The PDK used here is ASAP7 with modified .lib files: the timing, capacitance and power values were changed, while the .lef, .gds and wire RC files are unchanged. All results below are for the modified .lib, and differ from what the original PDK gives.

[config.mk]
export PLATFORM = asap7
export DESIGN_NAME = ip_route_buf
export DESIGN_NICKNAME = d
export VERILOG_FILES = /design/src/rtl/ip_route_buf.sv
export SDC_FILE = /design/constraint.sdc
export NUM_CORES = 1
export LEC_CHECK = 0
export ABC_AREA = 1
export ABC_CLOCK_PERIOD_IN_PS = 280
export CORE_MARGIN = 1
export CORE_UTILIZATION = 25
export CORNER = WC
export DETAILED_ROUTE_END_ITERATION = 7
export DONT_BUFFER_PORTS = 1
export SYNTH_ARGS = -nofsm -noshare
export SYNTH_HDL_FRONTEND = slang
export SYNTH_SLANG_ARGS = --single-unit
export WC_NLDM_LIB_FILES = /design/modified/asap7sc7p5t_AO_RVT_SS_nldm_211120.lib /design/modified/asap7sc7p5t_INVBUF_RVT_SS_nldm_220122.lib /design/modified/asap7sc7p5t_OA_RVT_SS_nldm_211120.lib /design/modified/asap7sc7p5t_SIMPLE_RVT_SS_nldm_211120.lib /design/modified/asap7sc7p5t_SEQ_RVT_SS_nldm_220123.lib
[constraint.sdc]
# times in ps, capacitances in fF
create_clock -name clk -period 280 [get_ports clk]
set_input_delay 28 -clock clk [delete_from_list [all_inputs] [get_ports clk]]
set_output_delay 28 -clock clk [all_outputs]
set_load 1 [all_outputs]
[src/rtl/ip_route_buf.sv]
// Input-port flit buffer with XY route decode. The decoded direction is captured
// from the head flit and held until that packet's eof flit is handed off.
//
// state | meaning
// IDLE  | no packet open; a non-empty FIFO head is decoded as a head flit
// SEND  | packet open; FIFO head presented with the held direction until eof
module ip_route_buf #(
   parameter int DW    = 8,
   parameter int AW    = 2,
   parameter int DEPTH = 4,
   parameter int PX    = 0,
   parameter int PY    = 0,
   parameter int SN    = 5
) (
   input  logic                     clk,
   input  logic                     rst_n,
   input  logic                     in_vld,
   input  logic [DW-1:0]            in_data,
   input  logic                     in_eof,
   output logic                     in_rdy,
   output logic                     out_vld,
   output logic [DW-1:0]            out_data,
   output logic                     out_eof,
   output logic [SN-1:0]            out_dec,
   input  logic                     out_rdy,
   output logic [$clog2(DEPTH):0]   fill
);

   localparam int PW = $clog2(DEPTH);
   localparam logic [AW-1:0] LX = AW'(PX);
   localparam logic [AW-1:0] LY = AW'(PY);
   localparam logic [PW:0] FULL = (PW+1)'(DEPTH);

   typedef enum logic {IDLE, SEND} state_t;

   state_t          r_state;
   logic [DW:0]     r_mem [DEPTH];
   logic [PW-1:0]   r_wr_ptr;
   logic [PW-1:0]   r_rd_ptr;
   logic [PW:0]     r_fill;
   logic [SN-1:0]   r_dec;

   logic            w_wr;
   logic            w_rd;
   logic [DW:0]     w_head;

   // Direction bit order: [0]N [1]E [2]S [3]W [4]L; X is resolved before Y.
   function automatic logic [SN-1:0] xy_dec(input logic [2*AW-1:0] coord);
      logic [AW-1:0] dx;
      logic [AW-1:0] dy;
      dx = coord[AW-1:0];
      dy = coord[2*AW-1:AW];
      xy_dec = '0;
      if (dx > LX)      xy_dec[1] = 1'b1;
      else if (dx < LX) xy_dec[3] = 1'b1;
      else if (dy > LY) xy_dec[0] = 1'b1;
      else if (dy < LY) xy_dec[2] = 1'b1;
      else              xy_dec[4] = 1'b1;
   endfunction

   assign w_head   = r_mem[r_rd_ptr];
   assign in_rdy   = (r_fill != FULL);
   assign out_vld  = (r_state == SEND) && (r_fill != '0);
   assign out_data = w_head[DW-1:0];
   assign out_eof  = w_head[DW];
   assign out_dec  = r_dec;
   assign fill     = r_fill;
   assign w_wr     = in_vld & in_rdy;
   assign w_rd     = out_vld & out_rdy;

   always_ff @(posedge clk) begin
      if (w_wr) r_mem[r_wr_ptr] <= {in_eof, in_data};
   end

   always_ff @(posedge clk or negedge rst_n) begin
      if (!rst_n) begin
         r_wr_ptr <= '0;
         r_rd_ptr <= '0;
         r_fill   <= '0;
      end else begin
         if (w_wr) r_wr_ptr <= r_wr_ptr + 1'b1;
         if (w_rd) r_rd_ptr <= r_rd_ptr + 1'b1;
         case ({w_wr, w_rd})
            2'b10:   r_fill <= r_fill + 1'b1;
            2'b01:   r_fill <= r_fill - 1'b1;
            default: r_fill <= r_fill;
         endcase
      end
   end

   always_ff @(posedge clk or negedge rst_n) begin
      if (!rst_n) begin
         r_state <= IDLE;
         r_dec   <= '0;
      end else begin
         case (r_state)
            IDLE: begin
               if (r_fill != '0) begin
                  r_dec   <= xy_dec(w_head[2*AW-1:0]);
                  r_state <= SEND;
               end
            end
            SEND: begin
               if (w_rd && w_head[DW]) begin
                  r_dec   <= '0;
                  r_state <= IDLE;
               end
            end
            default: begin
               r_dec   <= '0;
               r_state <= IDLE;
            end
         endcase
      end
   end

endmodule
[asap7_excerpts/config.mk]
# Some lines of asap7/config.mk
# A value set with ?= is a default, which the design's own settings replace.
export DONT_USE_CELLS          = *x1p*_ASAP7* *xp*_ASAP7*
export DONT_USE_CELLS          += SDF* ICG*
export IO_PLACER_H             ?= M4
export IO_PLACER_V             ?= M5
export MIN_ROUTING_LAYER       ?= M2
export MIN_CLK_ROUTING_LAYER   ?= M4
export MAX_ROUTING_LAYER       ?= M7
[asap7_excerpts/tech.lef]
# Some lines of asap7/lef/asap7_tech_1x_201209.lef
LAYER M1
  TYPE ROUTING ;
  DIRECTION VERTICAL ;
  PITCH 0.036 ;
  WIDTH 0.018 ;
END M1
LAYER M2
  TYPE ROUTING ;
  DIRECTION HORIZONTAL ;
  WIDTH 0.018 ;
  PITCH 0.045 0.036 ;
END M2
LAYER M3
  TYPE ROUTING ;
  DIRECTION VERTICAL ;
  PITCH 0.036 ;
  WIDTH 0.018 ;
END M3
LAYER M4
  TYPE ROUTING ;
  DIRECTION HORIZONTAL ;
  PITCH 0.048 ;
  WIDTH 0.024 ;
END M4
LAYER M5
  TYPE ROUTING ;
  DIRECTION VERTICAL ;
  PITCH 0.048 ;
  WIDTH 0.024 ;
END M5
LAYER M6
  TYPE ROUTING ;
  DIRECTION HORIZONTAL ;
  PITCH 0.064 ;
  WIDTH 0.032 ;
END M6
LAYER M7
  TYPE ROUTING ;
  DIRECTION VERTICAL ;
  PITCH 0.064 ;
  WIDTH 0.032 ;
  TYPE ROUTING ;
  DIRECTION VERTICAL ;
END M7
# Some lines of asap7/lef/asap7sc7p5t_28_R_1x_220121a.lef
SITE asap7sc7p5t
  CLASS CORE ;
  SIZE 0.054 BY 0.270 ;
END asap7sc7p5t
[asap7_excerpts/setRC.tcl]
# Some lines of asap7/setRC.tcl
# Resistance in kohm and capacitance in fF, per um of wire. Final timing uses extracted values instead.
set_layer_rc -layer M2 -resistance 4.62311E-02 -capacitance 1.84542E-01
set_layer_rc -layer M3 -resistance 3.63251E-02 -capacitance 1.53955E-01
set_layer_rc -layer M4 -resistance 2.03083E-02 -capacitance 1.89434E-01
set_layer_rc -layer M5 -resistance 1.93005E-02 -capacitance 1.71593E-01
set_layer_rc -layer M6 -resistance 1.18619E-02 -capacitance 1.76146E-01
set_layer_rc -layer M7 -resistance 1.25311E-02 -capacitance 1.47030E-01
set_wire_rc -signal -resistance 3.23151E-02 -capacitance 1.73323E-01
set_wire_rc -clock -resistance 5.13971E-02 -capacitance 1.44549E-01
[asap7_excerpts/modified/cells.lib]
/* modified .lib: these are not the original PDK's values */
/* Excerpt of the modified library that the flow read. Cells: for some kinds of gate, the type with
   the most total area after synthesis of run 1. Some cells of the worst setup path after layout of
   run 1 are included. Some of that path's arcs have their delay table, with only the index points
   near the path's slews and loads. Of an arc's conditions, only those that set its delay on the
   path are kept. The other tables are samples, cut to their first index points. All files have the
   units and conditions of the first. Everything else is left out. */
/* /design/modified/asap7sc7p5t_AO_RVT_SS_nldm_211120.lib (modified) */
library (asap7sc7p5t_AO_RVT_SS_nldm_211120) {
  delay_model : table_lookup;
  capacitive_load_unit (1,ff);
  leakage_power_unit : "1pW";
  time_unit : "1ps";
  voltage_unit : "1V";
  input_threshold_pct_fall : 50;
  input_threshold_pct_rise : 50;
  nom_voltage : 0.63;
  output_threshold_pct_fall : 50;
  output_threshold_pct_rise : 50;
  slew_lower_threshold_pct_fall : 10;
  slew_lower_threshold_pct_rise : 10;
  slew_upper_threshold_pct_fall : 90;
  slew_upper_threshold_pct_rise : 90;
  lu_table_template (delay_template_7x7_x1) {
    variable_1 : input_net_transition;
    variable_2 : total_output_net_capacitance;
  }
  power_lut_template (power_template_7x7_x1) {
    variable_1 : input_transition_time;
    variable_2 : total_output_net_capacitance;
  }
  cell (AOI21x1_ASAP7_75t_R) {
    area : 0.11664;
    leakage_power () {
      value : 868.21;
    }
    pin (Y) {
      direction : output;
      function : "(!A1 * !B) + (!A2 * !B)";
      timing () {
        related_pin : "A1";
        timing_sense : negative_unate;
        timing_type : combinational;
        cell_fall (delay_template_7x7_x1) {
          index_1 ("10, 20, 40");
          index_2 ("0.72, 1.44, 2.88");
          values ( \
            "7.34384, 9.22351, 12.9693", \
            "9.26707, 11.1873, 14.8019", \
            "12.1849, 14.7044, 18.9096" \
          );
        }
      }
      internal_power () {
        related_pin : "B";
        when : "(!A1 * !A2)";
        rise_power (power_template_7x7_x1) {
          index_1 ("5, 10, 20");
          index_2 ("0.36, 0.72");
          values ( \
            "0.214698, 0.217327", \
            "0.210998, 0.212392", \
            "0.206727, 0.2081" \
          );
        }
      }
    }
    pin (A1) {
      direction : input;
      capacitance : 1.06033;
      rise_capacitance : 1.05143;
      fall_capacitance : 1.06033;
    }
    pin (A2) {
      direction : input;
      capacitance : 0.911913;
      rise_capacitance : 0.911913;
      fall_capacitance : 0.909596;
    }
    pin (B) {
      direction : input;
      capacitance : 1.09834;
      rise_capacitance : 1.09834;
      fall_capacitance : 1.09617;
    }
  }
  cell (AOI22x1_ASAP7_75t_R) {
    area : 0.1458;
    pin (Y) {
      direction : output;
      function : "(!A1 * !B1) + (!A1 * !B2) + (!A2 * !B1) + (!A2 * !B2)";
      timing () {
        related_pin : "A1";
        timing_sense : negative_unate;
        timing_type : combinational;
        when : "(A2 * !B1 * B2)";
        cell_rise (delay_template_7x7_x1) {
          index_1 ("10, 20");
          index_2 ("0.72, 1.44, 2.88");
          values ( \
            "10.9072, 13.5468, 18.9272", \
            "12.6552, 15.2577, 20.6705" \
          );
        }
      }
    }
    pin (A1) {
      direction : input;
      capacitance : 1.01729;
      rise_capacitance : 1.01729;
      fall_capacitance : 1.0038;
    }
    pin (A2) {
      direction : input;
      capacitance : 1.15575;
      rise_capacitance : 1.15575;
      fall_capacitance : 1.15529;
    }
    pin (B1) {
      direction : input;
      capacitance : 0.928162;
      rise_capacitance : 0.928162;
      fall_capacitance : 0.925198;
    }
    pin (B2) {
      direction : input;
      capacitance : 1.0695;
      rise_capacitance : 1.0596;
      fall_capacitance : 1.0695;
    }
  }
}
/* /design/modified/asap7sc7p5t_INVBUF_RVT_SS_nldm_220122.lib (modified) */
library (asap7sc7p5t_INVBUF_RVT_SS_nldm_211120) {
  lu_table_template (delay_template_7x7_x1) {
    variable_1 : input_net_transition;
    variable_2 : total_output_net_capacitance;
  }
  cell (BUFx12f_ASAP7_75t_R) {
    area : 0.26244;
    leakage_power () {
      value : 10070.7;
    }
    pin (Y) {
      direction : output;
      function : "A";
      timing () {
        related_pin : "A";
        timing_sense : positive_unate;
        timing_type : combinational;
        cell_rise (delay_template_7x7_x1) {
          index_1 ("20, 40");
          index_2 ("5.76, 11.52");
          values ( \
            "21.4313, 24.6009", \
            "26.6895, 29.8884" \
          );
        }
      }
    }
    pin (A) {
      direction : input;
      capacitance : 1.95821;
      rise_capacitance : 1.95821;
      fall_capacitance : 1.95734;
    }
  }
  cell (BUFx3_ASAP7_75t_R) {
    area : 0.08748;
    pin (Y) {
      direction : output;
      function : "A";
      timing () {
        related_pin : "A";
        timing_sense : positive_unate;
        timing_type : combinational;
        cell_rise (delay_template_7x7_x1) {
          index_1 ("10, 20");
          index_2 ("1.44, 2.88");
          values ( \
            "18.9417, 21.9864", \
            "21.9859, 25.0105" \
          );
        }
        cell_fall (delay_template_7x7_x1) {
          index_1 ("20, 40, 80, 160");
          index_2 ("1.44, 2.88, 5.76");
          values ( \
            "24.37, 27.1158, 31.6956", \
            "30.0018, 32.7267, 37.3237", \
            "38.5835, 41.5697, 46.368", \
            "49.8385, 53.0735, 58.3324" \
          );
        }
      }
    }
    pin (A) {
      direction : input;
      capacitance : 0.528936;
      rise_capacitance : 0.52889;
      fall_capacitance : 0.528936;
    }
  }
  cell (INVx1_ASAP7_75t_R) {
    area : 0.04374;
    leakage_power () {
      value : 615.227;
    }
    pin (Y) {
      direction : output;
      function : "!A";
    }
    pin (A) {
      direction : input;
      capacitance : 0.735033;
      rise_capacitance : 0.735033;
      fall_capacitance : 0.734202;
    }
  }
  cell (INVx3_ASAP7_75t_R) {
    area : 0.0729;
    pin (Y) {
      direction : output;
      function : "!A";
      timing () {
        related_pin : "A";
        timing_sense : negative_unate;
        timing_type : combinational;
        cell_rise (delay_template_7x7_x1) {
          index_1 ("5, 10, 20, 40");
          index_2 ("2.88, 5.76, 11.52");
          values ( \
            "7.32277, 11.4098, 19.5765", \
            "8.44523, 12.596, 20.7322", \
            "10.8892, 14.9501, 23.1585", \
            "14.5329, 19.8444, 28.1767" \
          );
        }
      }
    }
    pin (A) {
      direction : input;
      capacitance : 2.08556;
      rise_capacitance : 2.08556;
      fall_capacitance : 2.08255;
    }
  }
}
/* /design/modified/asap7sc7p5t_OA_RVT_SS_nldm_211120.lib (modified) */
library (asap7sc7p5t_OA_RVT_SS_nldm_211120) {
  lu_table_template (delay_template_7x7_x1) {
    variable_1 : input_net_transition;
    variable_2 : total_output_net_capacitance;
  }
  cell (OA21x2_ASAP7_75t_R) {
    area : 0.10206;
    leakage_power () {
      value : 1672.11;
    }
    pin (Y) {
      direction : output;
      function : "(A1 * B) + (A2 * B)";
      timing () {
        related_pin : "A1";
        timing_sense : positive_unate;
        timing_type : combinational;
        cell_rise (delay_template_7x7_x1) {
          index_1 ("5, 10");
          index_2 ("1.44, 2.88, 5.76");
          values ( \
            "27.7815, 33.1195, 42.4365", \
            "29.1901, 34.5355, 43.8555" \
          );
        }
      }
    }
    pin (A1) {
      direction : input;
      capacitance : 0.595086;
      rise_capacitance : 0.589664;
      fall_capacitance : 0.595086;
    }
    pin (A2) {
      direction : input;
      capacitance : 0.629792;
      rise_capacitance : 0.629792;
      fall_capacitance : 0.628888;
    }
    pin (B) {
      direction : input;
      capacitance : 0.616665;
      rise_capacitance : 0.616665;
      fall_capacitance : 0.609635;
    }
  }
}
/* /design/modified/asap7sc7p5t_SIMPLE_RVT_SS_nldm_211120.lib (modified) */
library (asap7sc7p5t_SIMPLE_RVT_SS_nldm_211120) {
  lu_table_template (delay_template_7x7_x1) {
    variable_1 : input_net_transition;
    variable_2 : total_output_net_capacitance;
  }
  power_lut_template (power_template_7x7_x1) {
    variable_1 : input_transition_time;
    variable_2 : total_output_net_capacitance;
  }
  cell (AND3x1_ASAP7_75t_R) {
    area : 0.08748;
    leakage_power () {
      value : 1387.18;
    }
    pin (Y) {
      direction : output;
      function : "(A * B * C)";
      timing () {
        related_pin : "A";
        timing_sense : positive_unate;
        timing_type : combinational;
        cell_rise (delay_template_7x7_x1) {
          index_1 ("5, 10, 20");
          index_2 ("0.72, 1.44");
          values ( \
            "19.7414, 23.3327", \
            "20.4866, 24.0567", \
            "22.1947, 25.7753" \
          );
        }
      }
    }
    pin (A) {
      direction : input;
      capacitance : 0.652915;
      rise_capacitance : 0.650985;
      fall_capacitance : 0.652915;
    }
    pin (B) {
      direction : input;
      capacitance : 0.608248;
      rise_capacitance : 0.608248;
      fall_capacitance : 0.597361;
    }
    pin (C) {
      direction : input;
      capacitance : 0.607308;
      rise_capacitance : 0.607308;
      fall_capacitance : 0.594317;
    }
  }
  cell (NAND2x1_ASAP7_75t_R) {
    area : 0.08748;
    leakage_power () {
      value : 611.94;
    }
    pin (Y) {
      direction : output;
      function : "(!A) + (!B)";
      timing () {
        related_pin : "A";
        timing_sense : negative_unate;
        timing_type : combinational;
        cell_rise (delay_template_7x7_x1) {
          index_1 ("5, 10");
          index_2 ("0.72, 1.44");
          values ( \
            "9.66157, 12.7251", \
            "10.7228, 13.8127" \
          );
        }
      }
    }
    pin (A) {
      direction : input;
      capacitance : 1.11913;
      rise_capacitance : 1.11913;
      fall_capacitance : 1.07983;
    }
    pin (B) {
      direction : input;
      capacitance : 1.11858;
      rise_capacitance : 1.11847;
      fall_capacitance : 1.11858;
    }
  }
  cell (NOR2x1_ASAP7_75t_R) {
    area : 0.08748;
    leakage_power () {
      value : 622.164;
    }
    pin (Y) {
      direction : output;
      function : "(!A * !B)";
      timing () {
        related_pin : "A";
        timing_sense : negative_unate;
        timing_type : combinational;
        cell_rise (delay_template_7x7_x1) {
          index_1 ("5, 10");
          index_2 ("0.72, 1.44, 2.88");
          values ( \
            "10.1796, 13.5742, 20.2893", \
            "11.3711, 14.7908, 21.5335" \
          );
        }
      }
      internal_power () {
        related_pin : "B";
        rise_power (power_template_7x7_x1) {
          index_1 ("5, 10, 20");
          index_2 ("0.72, 1.44");
          values ( \
            "0.162947, 0.165319", \
            "0.158578, 0.161423", \
            "0.155054, 0.157368" \
          );
        }
      }
    }
    pin (A) {
      direction : input;
      capacitance : 1.13765;
      rise_capacitance : 1.10484;
      fall_capacitance : 1.13765;
    }
    pin (B) {
      direction : input;
      capacitance : 1.15634;
      rise_capacitance : 1.15634;
      fall_capacitance : 1.15426;
    }
  }
  cell (OR3x1_ASAP7_75t_R) {
    area : 0.08748;
    leakage_power () {
      value : 769.114;
    }
    pin (Y) {
      direction : output;
      function : "(A) + (B) + (C)";
      timing () {
        related_pin : "A";
        timing_sense : positive_unate;
        timing_type : combinational;
        cell_rise (delay_template_7x7_x1) {
          index_1 ("5, 10, 20");
          index_2 ("0.72, 1.44");
          values ( \
            "13.6681, 17.1307", \
            "14.9072, 18.3868", \
            "17.3782, 20.8394" \
          );
        }
      }
    }
    pin (A) {
      direction : input;
      capacitance : 0.626064;
      rise_capacitance : 0.626064;
      fall_capacitance : 0.62522;
    }
    pin (B) {
      direction : input;
      capacitance : 0.582429;
      rise_capacitance : 0.574912;
      fall_capacitance : 0.582429;
    }
    pin (C) {
      direction : input;
      capacitance : 0.583023;
      rise_capacitance : 0.572839;
      fall_capacitance : 0.583023;
    }
  }
  cell (TIEHIx1_ASAP7_75t_R) {
    area : 0.04374;
    leakage_power () {
      value : 0.914101;
    }
    pin (H) {
      direction : output;
      function : "1";
    }
  }
  cell (XOR2x2_ASAP7_75t_R) {
    area : 0.16038;
    leakage_power () {
      value : 2336.99;
    }
    pin (Y) {
      direction : output;
      function : "(A * !B) + (!A * B)";
      timing () {
        related_pin : "A";
        timing_sense : positive_unate;
        timing_type : combinational;
        when : "!B";
        cell_rise (delay_template_7x7_x1) {
          index_1 ("5, 10");
          index_2 ("1.44, 2.88, 5.76");
          values ( \
            "30.7768, 36.4654, 46.2668", \
            "32.1338, 37.8103, 47.6048" \
          );
        }
      }
    }
    pin (A) {
      direction : input;
      capacitance : 1.02518;
      rise_capacitance : 0.948043;
      fall_capacitance : 1.02518;
    }
    pin (B) {
      direction : input;
      capacitance : 1.0904;
      rise_capacitance : 1.0904;
      fall_capacitance : 1.08071;
    }
  }
}
/* /design/modified/asap7sc7p5t_SEQ_RVT_SS_nldm_220123.lib (modified) */
library (asap7sc7p5t_SEQ_RVT_SS_nldm_220123) {
  lu_table_template (delay_template_7x7) {
    variable_1 : input_net_transition;
    variable_2 : total_output_net_capacitance;
  }
  power_lut_template (passive_power_template_7x1) {
    variable_1 : input_transition_time;
  }
  cell (DFFASRHQNx1_ASAP7_75t_R) {
    area : 0.37908;
    pin (QN) {
      direction : output;
      function : "IQN";
      timing () {
        related_pin : "CLK";
        timing_sense : non_unate;
        timing_type : rising_edge;
        cell_fall (delay_template_7x7) {
          index_1 ("20, 40");
          index_2 ("1.44, 2.88");
          values ( \
            "85.7067, 98.4897", \
            "91.9206, 104.712" \
          );
        }
      }
    }
    pin (CLK) {
      direction : input;
      capacitance : 0.433982;
      rise_capacitance : 0.433982;
      fall_capacitance : 0.433396;
    }
    pin (D) {
      direction : input;
      capacitance : 0.527811;
      rise_capacitance : 0.527811;
      fall_capacitance : 0.521693;
    }
    pin (RESETN) {
      direction : input;
      capacitance : 0.704025;
      rise_capacitance : 0.704025;
      fall_capacitance : 0.701066;
    }
    pin (SETN) {
      direction : input;
      capacitance : 1.02641;
      rise_capacitance : 1.02641;
      fall_capacitance : 1.0259;
    }
    ff (IQN,IQNN) {
      clear : "!SETN";
      clocked_on : "CLK";
      next_state : "!D";
      preset : "!RESETN";
    }
  }
  cell (DFFHQNx1_ASAP7_75t_R) {
    area : 0.2916;
    leakage_power () {
      value : 1479.67;
    }
    pin (QN) {
      direction : output;
      function : "IQN";
    }
    pin (CLK) {
      direction : input;
      capacitance : 0.446638;
      rise_capacitance : 0.446567;
      fall_capacitance : 0.446638;
      internal_power () {
        when : "(!D * !QN)";
        fall_power (passive_power_template_7x1) {
          index_1 ("5, 10");
          values ( \
            "0.379094, 0.377327" \
          );
        }
      }
    }
    pin (D) {
      direction : input;
      capacitance : 0.524726;
      rise_capacitance : 0.524726;
      fall_capacitance : 0.518657;
    }
    ff (IQN,IQNN) {
      clocked_on : "CLK";
      next_state : "!D";
    }
  }
}
(results with the modified .lib)
* Yosys cells after proc, flatten, opt, wreduce, memory -nomap -nowiden
Memory sizes are Yosys's and may differ from the RTL's. Index checks and enable logic that the tools add are counted.
Cells by class: multiplexer cells 14, bitwise gates (word level) 3, shift operators 0, add/sub/neg operators 4, reduce and logical (&&, ||, !) cells 5, $mul 0, $lt $le $gt $ge 2, div/mod/pow operators 0, equality and inequality tests 5
Operators with widths (number):
- two-way mux 5 bit | 2
- case mux 5 bit (2 select lines) | 1
- two-way mux 1 bit | 9
- case mux 3 bit (2 select lines) | 1
- adder 2 x 1 -> 2 bit, second input constant | 2
- greater-than comparator 2 x 1 -> 1 bit, second input constant | 2
- adder 3 x 1 -> 3 bit, second input constant | 1
- != test 3 bit, second input constant | 1
- nonzero test 3 bit | 1
- subtractor 3 x 1 -> 3 bit, second input constant | 1
- bitwise AND 1 bit | 2
- == test 2 x 1 -> 1 bit, second input constant | 1
- == test 2 bit, second input constant | 1
- logical AND 1 bit | 2
- != test 2 x 1 -> 1 bit, second input constant | 1
- != test 2 bit, second input constant | 1
- case mux 1 bit (2 select lines) | 1
- AND reduction 2 bit | 1
- nonzero test 2 bit | 1
- inverter 1 bit | 1
Word-level totals: bits in read-only memories 0, memories kept 1, logic and storage cells 39, output and inout port bits 19, memory bits (writable) 36, bits in registers 13, bits in latches 0
Memory list:
- r_mem | depth 4, bits a word 9, rd ports 1, clocked after Yosys merged registers in 0, write ports 1, line 37 | logic [DW:0] r_mem [DEPTH];

* Longest topological paths before layout
Gate-level depths: netlist of run 1.
word-level depth 6, gate-level depth with buffers 10, mapped depth without buffers 8

* Worst setup path after synthesis of run 1
Ideal clock, no wire load.
kind reg-to-reg, from reg r_fill[1] (netlist: fill[1]), to mem r_mem[3][8] (netlist name), period minus slack after synthesis 305.7 ps, path slack -25.7 ps, stages on the path, launching flop included 10, arrival time 280.7 ps, data required time 255.0 ps, buffers on the path 3, path through DFFASRHQNx1 -> AND2x4 -> AO21x2 -> BUFx12f -> NOR2x2 -> AND2x2 -> BUFx12f -> BUFx12f -> NOR2x1 -> AOI21x1
On the way: longest elaborated chain between the ends 4
RTL lines:
- from (decl) | line 40 | logic [PW:0] r_fill;
- from (signal assigned) | line 84 | 2'b10: r_fill <= r_fill + 1'b1;
- from (signal assigned) | line 85 | 2'b01: r_fill <= r_fill - 1'b1;
- from (signal assigned) | line 86 | default: r_fill <= r_fill;
- != test 3 bit | line 62 | assign in_rdy = (r_fill != FULL);
- bitwise AND 1 bit | line 68 | assign w_wr = in_vld & in_rdy;
- two-way mux 1 bit | line 72 | if (w_wr) r_mem[r_wr_ptr] <= {in_eof, in_data};
- two-way mux 1 bit (not written as such) | line 72
- to (decl) | line 37
No other way between the ends.

* Worst setup path in the final report of run 1
from reg r_rd_ptr[1], to out out_eof
On the way: longest elaborated chain between the ends 1
RTL lines:
- from (decl) | line 39 | logic [PW-1:0] r_rd_ptr;
- from (signal assigned) | line 82 | if (w_rd) r_rd_ptr <= r_rd_ptr + 1'b1;
- memory (4 x 9 bit)
- to (decl) | line 23 | output logic out_eof,
No other way between the ends.

* Use of the excerpt's cells after synthesis of run 1
Cells by type:
- DFFHQNx1 | number 36, area of all instances 10.498 sq um
- DFFASRHQNx1 | number 11, area of all instances 4.170 sq um
- AOI21x1 | number 33, area of all instances 3.849 sq um
- NOR2x1 | number 34, area of all instances 2.974 sq um
- NAND2x1 | number 25, area of all instances 2.187 sq um
- BUFx12f | number 8, area of all instances 2.100 sq um
- INVx1 | number 43, area of all instances 1.881 sq um
- OA21x2 | number 16, area of all instances 1.633 sq um
- AND3x1 | number 12, area of all instances 1.050 sq um
- AOI22x1 | number 6, area of all instances 0.875 sq um
- XOR2x2 | number 4, area of all instances 0.642 sq um
- BUFx3 | number 3, area of all instances 0.262 sq um
- OR3x1 | number 1, area of all instances 0.087 sq um
- TIEHIx1 | number 1, area of all instances 0.044 sq um
- types not in the excerpt (13) | number 47, area of all instances 4.578 sq um
- total | number 280, area of all instances 36.829 sq um

* Cell delays on the worst setup path of the routed design of run 1
Loads are pin plus wire capacitance. Wire resistance can move a delay away from a plain table lookup.
Launch: kind reg-to-output, clock arrival at the launching flip-flop 66.4 ps
Arcs:
- DFFASRHQNx1 | pins CLK->QN, edge in and out rise->fall, wire delay to the input 0.0 ps, slew at the input 34.1 ps, fanout 2, load capacitance 1.82 fF, arc delay 93.4 ps, arrival at the output 159.8 ps
- BUFx3 | pins A->Y, edge in and out fall->fall, wire delay to the input 0.2 ps, slew at the input 44.6 ps, fanout 1, load capacitance 2.12 fF, arc delay 32.2 ps, arrival at the output 192.3 ps
- INVx3 | pins A->Y, edge in and out fall->rise, wire delay to the input 0.2 ps, slew at the input 12.7 ps, fanout 3, load capacitance 6.15 fF, arc delay 13.3 ps, arrival at the output 205.7 ps
- BUFx12f | pins A->Y, edge in and out rise->rise, wire delay to the input 0.5 ps, slew at the input 22.7 ps, fanout 7, load capacitance 8.80 fF, arc delay 22.9 ps, arrival at the output 229.1 ps
- AOI21x1 | pins A1->Y, edge in and out rise->fall, wire delay to the input 1.8 ps, slew at the input 16.5 ps, fanout 1, load capacitance 1.21 fF, arc delay 9.9 ps, arrival at the output 240.8 ps
- AOI22x1 | pins A1->Y, edge in and out fall->rise, wire delay to the input 0.1 ps, slew at the input 11.6 ps, fanout 2, load capacitance 1.28 fF, arc delay 13.2 ps, arrival at the output 254.1 ps
- BUFx3 | pins A->Y, edge in and out rise->rise, wire delay to the input 0.2 ps, slew at the input 19.4 ps, fanout 2, load capacitance 2.41 fF, arc delay 23.8 ps, arrival at the output 278.0 ps
At the end point: arrival time 278.3 ps, data required time 252.0 ps, path slack -26.3 ps

(results with the modified .lib)
==> results.md, run 1 <==
* Outcome: finished with violations
* Failing checks: setup timing
* Layout cell share with drive strength beyond 1 at 33.7%
* Gpl congestion at 0.546
* Initial Util at 25.6%
* Area Growth Syn to Fin at 22.6%
* First-pass GRT wire length at 1110 µm
* Antenna cells at 0
* Vias in the first global route at 2422
* Via count at 2502
* Ys flop type: DFFHQNx1
* GRT Util Overall at 4.45%
* Peak supply drop at 0.00423 V
* Worst Skew at 4.41 ps
* F_max at 3260 MHz
* Startpoint types: flip-flop
* Rel. slew slack at 71.2%
* Crit-path cells: BUFx3, INVx3, BUFx12f, AOI21x1, AOI22x1, BUFx3
* PwrDens at 21600 nW/µm²
* RSZ-0062 raised after global routing: yes
* Min-Delay Path Class: input pin to flip-flop
* Clock latency on the worst-skew pair at 67 ps
* DIE WIDTH at 14.1 µm
* Sequential Power Share at 31.5%
* Static Leak at 305 nW
* Routed WL at 705 µm
* Clock power frac at 9.3%
* Crit path time final at 306 ps
* Slew Viols, Final at 0
* Setup Slack @ Placement at 8.18 ps
* CTS tree: built
* DP HPWL at 469 µm
* Die H at 14.1 µm
* Max cap viols at 0
* Critical path required time at 252 ps
* Post-synthesis register bit count at 47
* Slew @ Worst Pin at 92.1 ps
* H-tree levels at 2
* FFs w/ async S/R, synth at 23.4%
* Kind of critical path: flip-flop to output pin
* Post-synthesis cell area at 36.8 µm²
* Drt drc at 0
* Most used cell, CP: BUFx3
* Sw Pwr at 0.430 mW
* Max FO, Critical Path at 7
* WL/cell at 1.59 µm
* I/O Buffers at 0
* TritonRoute pass-1 iters at 3
* Top cell type's share of synthesized area at 28.5%
* Placed cell count at 378
* Final Cycle Share at 109%
* Sw frac at 44.2%
* Critical path arrival at 278 ps
* # IOs at 32
* Core area at 144 µm²
* Vias/cell at 5.64
* Synth top cells by count: INVx1, DFFHQNx1, NOR2x1
* # setup viols final at 12
* Grt ovf at 0
* Avg Cell Area, Syn at 0.132 µm²
* Synth cell types at 27
* Top cells by area, synth: DFFHQNx1, DFFASRHQNx1, AOI21x1
* Clock sink total at 47
* Full die area at 200 µm²
* Combinational power share at 59.2%
* # fillers at 661
* Synthesized instance count at 280
* Pin count of the biggest net entering global routing at 19
* Root buffer selected by CTS: BUFx4
* Reg clk slew, reported paths at 34 ps
* Seq/Total Area, Yosys at 39.8%
* Worst path slowest cell: DFFASRHQNx1
* Pint at 0.543 mW
* Syn. warnings at 1
* Post-Layout Cell Count at 444
* Worst Setup End Kind: output pin
* CTS Buffer Depth at 2
* CTS buffer count at 5
* Detailed Route Iter0 Violations at 29
* Count leader, synth: INVx1
* Final worst slack at -26.3 ps
* Row count at 44
* Final Util at 31.4%
* Crit-path max cell delay at 93 ps
* Area leader, netlist: DFFHQNx1
* Fin. Hold Viols at 0
* Routed Antenna Nets at 0
* Fin nets at 368
-- through the flow --
step / hold slack, ps / cell area (µm²) / setup TNS (ps) / total power [mW]
finish: 1.98 / 45.2 / -220 / 0.973
floorplan: 2.58 / 37.4 / -363 / 0.760
CTS: 0.00611 / 44.2 / -222 / 0.960
detailed placement: 3.07 / 38.8 / 0 / 0.809
global placement: 3.19 / 38.8 / 0 / 0.806
global route: 0.278 / 45.2 / -348 / 1.02
-- worst max-delay path: cells and delay by family (launching register included) --
family / cells / cell delay [ps]
buffers and inverters: 4 / 92
AO/OA/AOI/OAI: 2 / 23
flip-flops: 1 / 93
-- cells by family (layout without fill, tap and decap cells) --
logic type,count (synthesis),in the layout,synth area share (%)
AND/OR/NAND/NOR,83,83,20.3
AO/OA/AOI/OAI,82,82,24.5
buffers and inverters,62,127,13.4
flip-flops,47,47,39.8
XOR/XNOR,4,4,1.74
other,2,13,0.238
-- worst paths after layout --
path,slack (ps),depth (start not counted),start,to
setup / recovery,-26,6,r_rd_ptr[1],out_eof
hold / removal,2,6,out_rdy,fill[2]
setup reg to reg,-9,11,r_rd_ptr[1],out_dec[0]
hold reg to reg,62,1,r_mem[1][6],r_mem[1][6]
max in group asynchronous,246,4,rst_n,r_rd_ptr[0]
min in group asynchronous,11,4,rst_n,r_state
-- sequential cells by signal, indices dropped and copies added (netlist names) --
signal / count
fill: 3
out_dec: 3
r_wr_ptr: 2
r_rd_ptr: 2
r_mem: 36
r_state: 1
-- power by group through the flow --
stage	sequential (mW)	clock [mW]	combinational, mW
floorplan	0.309	0	0.451
global placement	0.311	0	0.494
detailed placement	0.312	0	0.497
CTS	0.306	0.0922	0.562
global route	0.312	0.0966	0.607
finish	0.306	0.0905	0.576
-- cell usage in the layout, fill, tap and decap left out, drive strengths merged --
cell type  Yosys  routed
DFFASRHQN     11      11
NAND3          1       1
AND2           7       7
AND3          14      14
BUF           16      80
AO21          24      24
TIELO          1       2
TIEHI          1      11
NAND2         25      25
OR3            1       1
DFFHQN        36      36
AOI211         3       3
AOI21         33      33
OA21          16      16
XOR2           4       4
AOI22          6       6
INV           46      47
NOR2          35      35
-- timing repair --
item,4_1_cts,5_1_grt
pin swaps,7,3
setup buffers,12,5
endpoints found under the hold margin,55,2
hold buffers,38,2
gates resized for setup,10,4
setup endpoints to repair,9,30
cloned,1,0
-- per-layer routing --
metal | vias up | global-route usage (%) | routed length, µm
M4 | 13 | 1.85 | 63
M2 | 1362 | 10.4 | 308
M7 | - | 0 | 0
M3 | 108 | 8.55 | 324
M5 | 0 | 0.925 | 9
M6 | 0 | 0 | 0
M1 | 1019 | - | -
-- final cells by class --
cell class                      count  area (µm²)  share of cell area (%)
Clock inverter                      1      0.0583                   0.129
Sequential cell                    47        14.7                    32.5
Multi-Input combinational cell    169        17.6                    39.0
Tap cell                           88        2.57                    5.68
Inverter                           46        2.23                    4.94
Timing Repair Buffer               73        6.53                    14.5
Tie cell                           13       0.569                    1.26
Clock buffer                        7       0.919                    2.03
No activity file was read; power rests on OpenSTA's default activity.
==> run 2: changes to the inputs <==
BUFFER_PORTS_ARGS = -buffer_cell BUFx4_ASAP7_75t_R   (was not set)
CTS_BUF_LIST = BUFx16f_ASAP7_75t_R   (was not set)
DONT_BUFFER_PORTS = not set   (was 1)
(results with the modified .lib)
==> results.md, run 2 (synthesis results as in run 1) <==
* Outcome: finished with violations
* Failing checks: setup timing
* Crit path time final at 297 ps
* Routed WL at 669 µm
* CTS Buffer Depth at 2
* Static Leak at 333 nW
* Drt drc at 0
* Critical path arrival at 269 ps
* Worst path slowest cell: DFFASRHQNx1
* PwrDens at 23200 nW/µm²
* Worst hold slack at 4.27 ps
* I/O Buffers at 29
* Startpoint types: flip-flop
* DP HPWL at 485 µm
* Rel. slew slack at 72.7%
* Detailed Route Iter0 Violations at 30
* CTS buffer count at 5
* RSZ-0062 raised after global routing: yes
* Core area at 144 µm²
* Worst Skew at 2.59 ps
* Vias/cell at 5.52
* Reg clk slew, reported paths at 14 ps
* CTS tree: built
* Clock latency on the worst-skew pair at 44 ps
* H-tree levels at 2
* DIE WIDTH at 14.1 µm
* GRT Util Overall at 4.35%
* Initial Util at 25.6%
* Worst Setup End Kind: output pin
* Critical path required time at 252 ps
* F_max at 3370 MHz
* # fillers at 643
* Layout cell share with drive strength beyond 1 at 30.3%
* Routed Antenna Nets at 0
* Gpl congestion at 0.524
* Row count at 44
* Peak supply drop at 0.00439 V
* Most frequent cells in the layout: INVx1, DFFHQNx1, NOR2x1, AOI21x1, NAND2x1
* Max FO, Critical Path at 5
* Final Util at 31.7%
* Vias in the first global route at 2247
* Via count at 2378
* Slew @ Worst Pin at 87.3 ps
* Area Growth Syn to Fin at 23.7%
* WL M3 at 301 µm
* Root buffer selected by CTS: BUFx16f
* Kind of critical path: flip-flop to output pin
* Slew Viols, Final at 0
* Pin count of the biggest net entering global routing at 19
* Max cap viols at 0
* TritonRoute pass-1 iters at 3
* Routed wl M4 at 58 µm
* WL/cell at 1.55 µm
* Min-Delay Path Class: input pin to asynchronous set/reset pin
* Antenna cells at 0
* DR top layer: M5
* Fin nets at 355
* Die H at 14.1 µm
* Grt ovf at 0
* Full die area at 200 µm²
* Crit-path cells: BUFx3, BUFx6f, OA21x2, OA21x2, NOR2x1, BUFx6f
* Most common cell after layout, fill and taps aside: INVx1
* Largest reg by FF count: r_mem
* Clock sink total at 47
* Final worst slack at -16.9 ps
* M2 wire length at 297 µm
* First-pass GRT wire length at 1080 µm
* Cells on worst reg2reg path at 9
* # setup viols final at 8
* Fin. Hold Viols at 0
* # IOs at 32
* Crit-path max cell delay at 73 ps
* Max reg flops at 36
* Final Cycle Share at 106%
==> run 2: cell types whose count changed in the layout (fill, tap and decap cells not counted), moves of 4 or more <==
cell	delta
BUFx2	-39
BUFx4	+19
BUFx6f	+5
BUFx4f	+4
BUFx3	-6
BUFx16f	+5
==> run 2: per-layer routing <==
metal	vias up	GRT usage, %
M1	993	-
M2	1280	10.5
M3	91	8.03
M4	14	1.77
M5	0	0.988
M6	0	0
M7	-	0
==> run 2: what timing repair did <==
| action | in CTS | in global routing |
|---|---|---|
| hold endpoints to repair | 11 | 0 |
| setup endpoints to repair | 9 | 13 |
| gates cloned | 1 | 0 |
| setup buffers | 11 | 0 |
| gates resized for setup | 20 | 2 |
| pin swaps | 9 | 3 |
| hold buffers | 1 | 0 |
==> run 2: final cells by class <==
type,instances,area (µm²),area share (%)
Multi-Input combinational cell,169,17.4,38.1
Sequential cell,47,14.7,32.2
Timing Repair Buffer,60,6.43,14.1
Tap cell,88,2.57,5.63
Inverter,46,2.22,4.86
Clock buffer,5,1.60,3.52
Tie cell,13,0.569,1.25
Clock inverter,3,0.146,0.320
==> run 2: worst max-delay path: cells and delay by family, from the launching register on <==
kind	cells	cell delay, ps
buffers and inverters	3	76
flip-flops	1	73
AO/OA/AOI/OAI	2	58
AND/OR/NAND/NOR	1	15
==> run 2: per-stage QoR <==
stage	std cells	setup TNS, ps	setup slack (ps)	total power [mW]	instance area [µm²]
2_1_floorplan	291	-363	-21.2	0.760	37.4
3_3_place_gp	410	0	6.66	0.867	42.0
3_5_place_dp	410	0	2.94	0.869	42.0
4_1_cts	431	-101	-18.4	1.06	45.4
5_1_grt	431	-193	-25.8	1.11	45.6
6_report	431	-98.4	-16.9	1.06	45.6
==> run 2: path summary, 6_finish.rpt <==
kind	to	slack, ps	startpoint
max	out_data[6]	-17	r_rd_ptr[1]
min	r_wr_ptr[0]	4	rst_n
max reg2reg	out_dec[1]	4	r_rd_ptr[1]
min reg2reg	r_mem[1][7]	63	r_mem[1][7]
max in group asynchronous	fill[2]	262	rst_n
min in group clk	r_mem[2][4]	12	in_data[4]
==> run 2: report_power, final <==
| group | internal, mW | leakage [nW] | total [mW] | switching, mW |
|---|---|---|---|---|
| Sequential | 0.249 | 65.2 | 0.309 | 0.0593 |
| Combinational | 0.292 | 235 | 0.610 | 0.318 |
| Clock | 0.0804 | 32.7 | 0.139 | 0.0590 |
| Total | 0.622 | 333 | 1.06 | 0.436 |
==> run 3: changes to the inputs <==
BUFFER_PORTS_ARGS = not set   (was -buffer_cell BUFx4_ASAP7_75t_R)
DONT_BUFFER_PORTS = 1   (was not set)
(results with the modified .lib)
==> results.md, run 3 (synthesis results as in run 1) <==
* Root buffer selected by CTS: BUFx16f
* Slew Viols, Final at 0
* Sw Pwr at 0.427 mW
* Critical path required time at 252 ps
* Worst path slowest cell: DFFASRHQNx1
* Detailed Route Iter0 Violations at 29
* F_max at 3580 MHz
* WL/cell at 1.67 µm
* Pin count of the biggest net entering global routing at 19
* Static Leak at 290 nW
* Kind of critical path: flip-flop to output pin
* H-tree levels at 2
* Crit path capture: out_eof
* Combinational power share at 53.8%
* Max reg flops at 36
* Via count at 2352
* Rel. slew slack at 71.4%
* Row count at 44
* Fin. Hold Viols at 0
* Reg2reg setup slack at 9 ps
* Max cap viols at 0
* Largest reg by FF count: r_mem
* Critical path arrival at 251 ps
* Grt ovf at 0
* Layout cell share with drive strength beyond 1 at 25.6%
* RSZ-0062 raised after global routing: yes
* Setup_tns at 0 ps
* RR Startpoint: r_rd_ptr[1]
* GRT Util Overall at 4.25%
* Crit-path max cell delay at 87 ps
* # setup viols final at 0
* Post-Layout Cell Count at 408
* Routed Antenna Nets at 0
* Die H at 14.1 µm
* First-pass GRT wire length at 1050 µm
* Cells on worst reg2reg path at 10
* CP top delay family: buffers and inverters
* Gpl congestion at 0.546
* Worst Skew at 2.30 ps
* Fin nets at 332
* Pint at 0.578 mW
* Vias in the first global route at 2230
* CTS tree: built
* Total stage count of the critical path at 6
* Sw frac at 42.5%
* Antenna cells at 0
* Most common cell after layout, fill and taps aside: INVx1
* DIE WIDTH at 14.1 µm
* Crit path time final at 279 ps
* CTS Buffer Depth at 2
* Peak supply drop at 0.00465 V
* Routed WL at 681 µm
* Placed cell count at 378
* FF-to-FF End: out_dec[0]
* # IOs at 32
* Drt drc at 0
* Core area at 144 µm²
* Worst Setup End Kind: output pin
* Slew @ Worst Pin at 91.6 ps
* Reg clk slew, reported paths at 14 ps
* TritonRoute pass-1 iters at 3
* Final Cycle Share at 99.8%
* Most frequent cells in the layout: INVx1, DFFHQNx1, NOR2x1, AOI21x1, NAND2x1
* CTS buffer count at 5
* Vias/cell at 5.76
* PwrDens at 23300 nW/µm²
* I/O Buffers at 0
* Buf/Inv on CP at 4
* Full die area at 200 µm²
* Clock latency on the worst-skew pair at 44 ps
* DP HPWL at 469 µm
* Area Growth Syn to Fin at 17.3%
* Sequential Power Share at 30.7%
* Max FO, Critical Path at 7
* Crit-path cells: BUFx3, INVx3, BUFx12f, AOI21x1, AOI22x1, BUFx3
* Initial Util at 25.6%
* Critical path launch point: r_rd_ptr[1]
* Outcome: finished clean
* Min-Delay Path Class: input pin to flip-flop
* Clock sink total at 47
* Clock power frac at 15.5%
* Startpoint types: flip-flop
* Most used cell, CP: BUFx3
[run 3: timing repair]
action | in CTS | in global routing
pin swaps | 1 | 5
endpoints found under the hold margin | 39 | 0
gates cloned | 0 | 1
gates resized for setup | 3 | 7
endpoints found under the setup margin | 4 | 11
hold buffers | 11 | 0
setup buffers | 7 | 3
[run 3: layout make-up]
type	count	area (µm²)
fillers	629	100
flip-flops and latches	47	14.7
multi-input cells	169	17.5
well taps	88	2.57
clock inverters	2	0.102
inverters	46	2.23
tie cells	13	0.569
repair buffers	37	3.69
clock buffers	6	1.92
[run 3: worst min-delay path by stage]
stage | from | endpoint | slack (ps) | cells after the start
2_1_floorplan | rst_n | fill[0] | 3 | 0
3_3_place_gp | rst_n | fill[0] | 3 | 0
6_report | out_rdy | fill[2] | 4 | 5
5_1_grt | out_rdy | fill[2] | 5 | 5
3_5_place_dp | rst_n | fill[0] | 3 | 0
4_1_cts | out_rdy | fill[2] | 3 | 5
[run 3: through the flow]
stage	setup WS (ps)	cell area [µm²]	power, mW	hold slack (ps)	util [%]
finish	0.588	43.2	1.01	4.22	30.1
global route	-8.11	43.2	1.05	4.98	30.1
CTS	-0.985	42.5	0.993	3.18	29.6
detailed placement	8.18	38.8	0.809	3.07	27.0
global placement	10.0	38.8	0.806	3.19	27.0
floorplan	-21.2	37.4	0.760	2.58	-
[run 3: tightest hold or removal path, stage by stage]
cell      delay (ps)
AOI211x1          10
INVx1              8
AOI21x1            7
INVx1              7
NAND2x1            6
[run 3: routing by layer]
| metal | wire (µm) | track usage [%] | share of wire (%) |
|---|---|---|---|
| M7 | 0 | 0 | 0 |
| M6 | 0 | 0 | 0 |
| M5 | 13 | 1.13 | 1.9 |
| M4 | 65 | 2.11 | 9.5 |
| M3 | 297 | 7.80 | 44 |
| M2 | 305 | 9.79 | 45 |
[run 3: power by group through the flow]
stage | clock network, mW | logic (mW) | registers [mW]
after global placement | 0 | 0.494 | 0.311
after CTS | 0.158 | 0.526 | 0.309
final | 0.156 | 0.541 | 0.309
after detailed placement | 0 | 0.497 | 0.312
after global routing | 0.162 | 0.572 | 0.315
after floorplan | 0 | 0.451 | 0.309
